**src/rtl/data_mem_responder.sv**
```systemverilog
// data_mem_responder: wait-state data-memory responder with four-phase ready handshake.
// Optional build macro DATA_MEM_ALIGN_CHECK_EN: reject odd byte addresses and flag addr_error.
module data_mem_responder #(
    parameter int DATA_WIDTH  = 16,
    parameter int ADDR_WIDTH  = 8,
    parameter int WAIT_STATES = 2
) (
    input  logic                  clk,
    input  logic                  reset,
    input  logic                  mem_select,
    input  logic                  mem_read,
    input  logic [ADDR_WIDTH-1:0] addr,
    input  logic [DATA_WIDTH-1:0] wdata,
    output logic [DATA_WIDTH-1:0] rdata,
    output logic                  ready,
    output logic                  addr_error
);
    typedef enum logic [1:0] {IDLE = 2'd0, WAIT = 2'd1, DONE = 2'd2} state_t;

`ifdef DATA_MEM_ALIGN_CHECK_EN
    localparam bit ALIGN_CHECK = 1'b1;
`else
    localparam bit ALIGN_CHECK = 1'b0;
`endif

    state_t                state;
    logic [3:0]            cnt;
    logic [ADDR_WIDTH-1:0] req_addr;
    logic                  req_read;
    logic [DATA_WIDTH-1:0] req_wdata;
    logic [DATA_WIDTH-1:0] ram [2**(ADDR_WIDTH-1)];
    logic [ADDR_WIDTH-2:0] word_idx;
    logic                  misaligned;
    logic                  access;

    assign word_idx   = req_addr[ADDR_WIDTH-1:1];
    assign misaligned = ALIGN_CHECK & req_addr[0];
    assign access     = (state == WAIT) && (cnt == 4'd0);

    // RAM store port; contents survive reset but a reset edge cancels the write
    always_ff @(posedge clk) begin
        if (reset && access && !req_read && !misaligned)
            ram[word_idx] <= req_wdata;
    end

    // Request FSM: latch in IDLE, count wait states, access, hold ready until select drops
    always_ff @(posedge clk) begin
        if (!reset) begin
            state      <= IDLE;
            cnt        <= 4'd0;
            req_addr   <= '0;
            req_read   <= 1'b0;
            req_wdata  <= '0;
            rdata      <= '0;
            ready      <= 1'b0;
            addr_error <= 1'b0;
        end else begin
            case (state)
                IDLE: begin
                    if (mem_select) begin
                        req_addr  <= addr;
                        req_read  <= mem_read;
                        req_wdata <= wdata;
                        cnt       <= 4'(WAIT_STATES);
                        state     <= WAIT;
                    end
                end
                WAIT: begin
                    if (cnt != 4'd0) begin
                        cnt <= cnt - 4'd1;
                    end else begin
                        if (req_read && !misaligned)
                            rdata <= ram[word_idx];
                        ready      <= 1'b1;
                        addr_error <= misaligned;
                        state      <= DONE;
                    end
                end
                DONE: begin
                    if (!mem_select) begin
                        ready      <= 1'b0;
                        addr_error <= 1'b0;
                        state      <= IDLE;
                    end
                end
                default: begin
                    ready      <= 1'b0;
                    addr_error <= 1'b0;
                    state      <= IDLE;
                end
            endcase
        end
    end
endmodule

```
**config.mk**
```make
export PLATFORM = asap7
export DESIGN_NAME = data_mem_responder
export DESIGN_NICKNAME = d
export VERILOG_FILES = /design/src/rtl/data_mem_responder.sv
export SDC_FILE = /design/constraint.sdc
export NUM_CORES = 2
export LEC_CHECK = 0
export ABC_AREA = 1
export BUFFER_PORTS_ARGS = -buffer_cell BUFx4_ASAP7_75t_R
export CORE_AREA = 0.8 0.8 56.1 56.3
export CORNER = BC
export CTS_CLUSTER_SIZE = 14
export DETAILED_ROUTE_END_ITERATION = 10
export DIE_AREA = 0 0 56.9 57.1
export PLACE_DENSITY = 0.68
export SETUP_SLACK_MARGIN = 10.0
export SLEW_MARGIN = 10
export SYNTH_ARGS = -nofsm -noshare
export SYNTH_HDL_FRONTEND = slang
export SYNTH_SLANG_ARGS = --single-unit
```
**constraint.sdc**
```tcl
# times in ps, capacitances in fF
create_clock -name clk -period 490 [get_ports clk]
set_clock_uncertainty 15 [all_clocks]
set_input_delay 0 -clock clk [delete_from_list [all_inputs] [get_ports clk]]
set_output_delay 0 -clock clk [all_outputs]
set_load 1 [all_outputs]
```
==> metrics <==
grt ovf 0; static leakage 1.10 uW; Min-Delay Path Class reg -> reg; status finished, final reports clean; area of the multi-input gates slightly above 800 um^2; final HPWL from detailed placement around 22000 um; critical path's most frequent cell NAND2x1; clock tree buffer depth 4; Iter 0 DRT Violations about 1700; most frequent cells in the layout NAND2x1, DFFHQNx1, OAI21x1; Site Rows 205; Hold-fix buffers, CTS 262; worst relative slew slack 19.9%; maximum capacitance violations 0; IO Port Bufs 43; post-CTS resize count 0; share of layout cells above drive strength 1 10.3%; GRT Util Overall about an eighth; fillers 14663; # nets final 11046; Setup crit end kind flop; Placed Cells between 10000 and 15000; CP startpoint kind flop; CTS Root Cell BUFx16f; DR vias/cell 8.20; CP Class reg -> reg; register area between 600 and 700 um^2; Synth Cell Area approximately 1500 um^2; area delta synth->final 4.54%; Period Utilization, post-route 86.2%; Top delay family on crit path simple AND/OR/NAND/NOR gates; final setup fails 0; Die Footprint around 3200 um^2; diode count 0; first-pass iteration count of the detailed router 4; total CTS buffers around 170; min Tclk post-route 422 ps; synthesized flop and latch total roughly 2100; Reg power frac between 40% and 50%; Fmax 2370 MHz; H-tree depth 4; IR drop worst, VDD 5.34 mV; Starting Density 49.7%; max incr delay on CP 71 ps; synth top area cells DFFHQNx1, NAND2x1, OAI21x1; share of the synthesized area in the top cell type 40.2%; Data required, critical path 557 ps; crit path buf inv count 3; fin. max-slew vios 0; Final Hold Viols 0; P_int 12700 uW; Mapped Avg Cell Area 0.135 um^2; Final Wtd Congestion about 0.56; Chip Width ~57 um; Routed Antenna Nets 0; first-pass GRT wire length 50300 um; worst-path cell chain INVx6, BUFx6f, BUFx6f, NAND2x1, NAND3x1, NAND2x1, OAI21x1, NAND2x1, OAI21x1, NAND2x1, NOR2x1, AOI21x1; register area share after synthesis between 40% and 50%; Clock transition at path regs between 10 and 15 ps; Worst-Skew Late Latency ~100 ps; Synthesis Warnings 1; syn nets between 10000 and 15000; DRT Wirelength around 34000 um; Worst-Margin Slew about 260 ps; Core ar. approximately 3000 um^2; distinct cell type count after synthesis 29; post-synthesis cell count about 11000; Synth area leader DFFHQNx1; Cell Count, Final, Fillers Out between 10000 and 15000; CP arrival between 400 and 500 ps; Clock Sink Count 2095; vias in the first global route ~86000; Gate power share 16.5%; setup repair after global routing missed its margin no; mean routed wirelength per cell between 2 and 3 um; Power Dens Cells about 11000 nW/um^2; largest net degree at the start of global routing 83; CTS tree done; clock power share 41.8%; die height 57.1 um; I/O pins between 40 and 50; slowest stage cell, crit path DFFHQNx3; post-CTS setup buffers 0; DRC 0; crit path max fanout 45; Sw Share 26.6%; vias after detailed routing 95619; P_sw 4600 uW; setup_tns 0 ps; most common cell after layout, fill and taps aside NAND2x1
==> kinds of logic after synthesis <==
logic type / after synthesis / synth area share (%)
simple gates: 4771 / 30.0
flops: 2095 / 40.2
buf+inv: 1076 / 5.76
other cells: 1 / 0.00288
compound gates: 3296 / 24.0
==> sequential cells by signal, summed over array words and instances, names as in the netlist <==
register	flops
ram	2048
rdata	16
req_wdata	16
req_addr	7
cnt	4
state	2
ready	1
req_read	1
==> routing by layer <==
metal,wire (um),track usage [%]
M6,0,0
M7,0,0
M3,17100,26.1
M2,13500,29.9
M5,580,1.55
M4,2750,2.11
==> per-stage QoR <==
step           hold slack, ps  util (%)  total power [uW]  cell area (um^2)  worst slack, ps
2_1_floorplan           -9.43         -              9750              1520              237
3_3_place_gp             7.47      48.8             10200              1490             92.1
3_5_place_dp             7.59      48.8             10200              1490             94.1
4_1_cts                 0.550      51.9             17300              1590             82.7
5_1_grt                  19.8      51.9             17700              1590             58.4
6_report                 19.8      51.9             17300              1590             67.7
==> cell usage after synthesis, drive strengths merged <==
cell type	number
AND2	39
AND3	129
AO21	787
AOI21	749
AOI211	1
AOI22	129
BUF	1016
DFFHQN	2095
INV	60
NAND2	3007
NAND3	359
NOR2	1232
OA21	51
OA211	2
OAI21	1561
OAI22	16
OR4	5
TIELO	1
==> power groups by stage <==
stage	Clock (uW)	Combinational, uW	Sequential [uW]
after global placement	0	2760	7420
after detailed placement	0	2780	7430
after CTS	7260	2840	7220
final	7230	2860	7220
after floorplan	0	2350	7400
after global routing	7470	2970	7230
==> final timing paths <==
kind,startpoint,end,slack (ps),cells after the start
hold reg to reg,ram[37][2]$_DFFE_PP_,ram[37][2]$_DFFE_PP_,20,1
setup reg to reg,req_addr[1]$_SDFFE_PN0P_,rdata[7]$_SDFFE_PN0P_,68,12
setup / recovery,req_addr[1]$_SDFFE_PN0P_,rdata[7]$_SDFFE_PN0P_,68,12
hold / removal,ram[37][2]$_DFFE_PP_,ram[37][2]$_DFFE_PP_,20,1
==> area by class of cell <==
class,count,share of cell area (%)
tap,617,1.13
inverter,60,0.207
clock buffer,188,4.85
clock inverter,5,0.0606
multi-input combinational,8067,51.7
sequential,2095,38.5
tie,1,0.00275
timing repair buffer,622,3.58
Note: power is estimated with default switching activity, not from simulation.
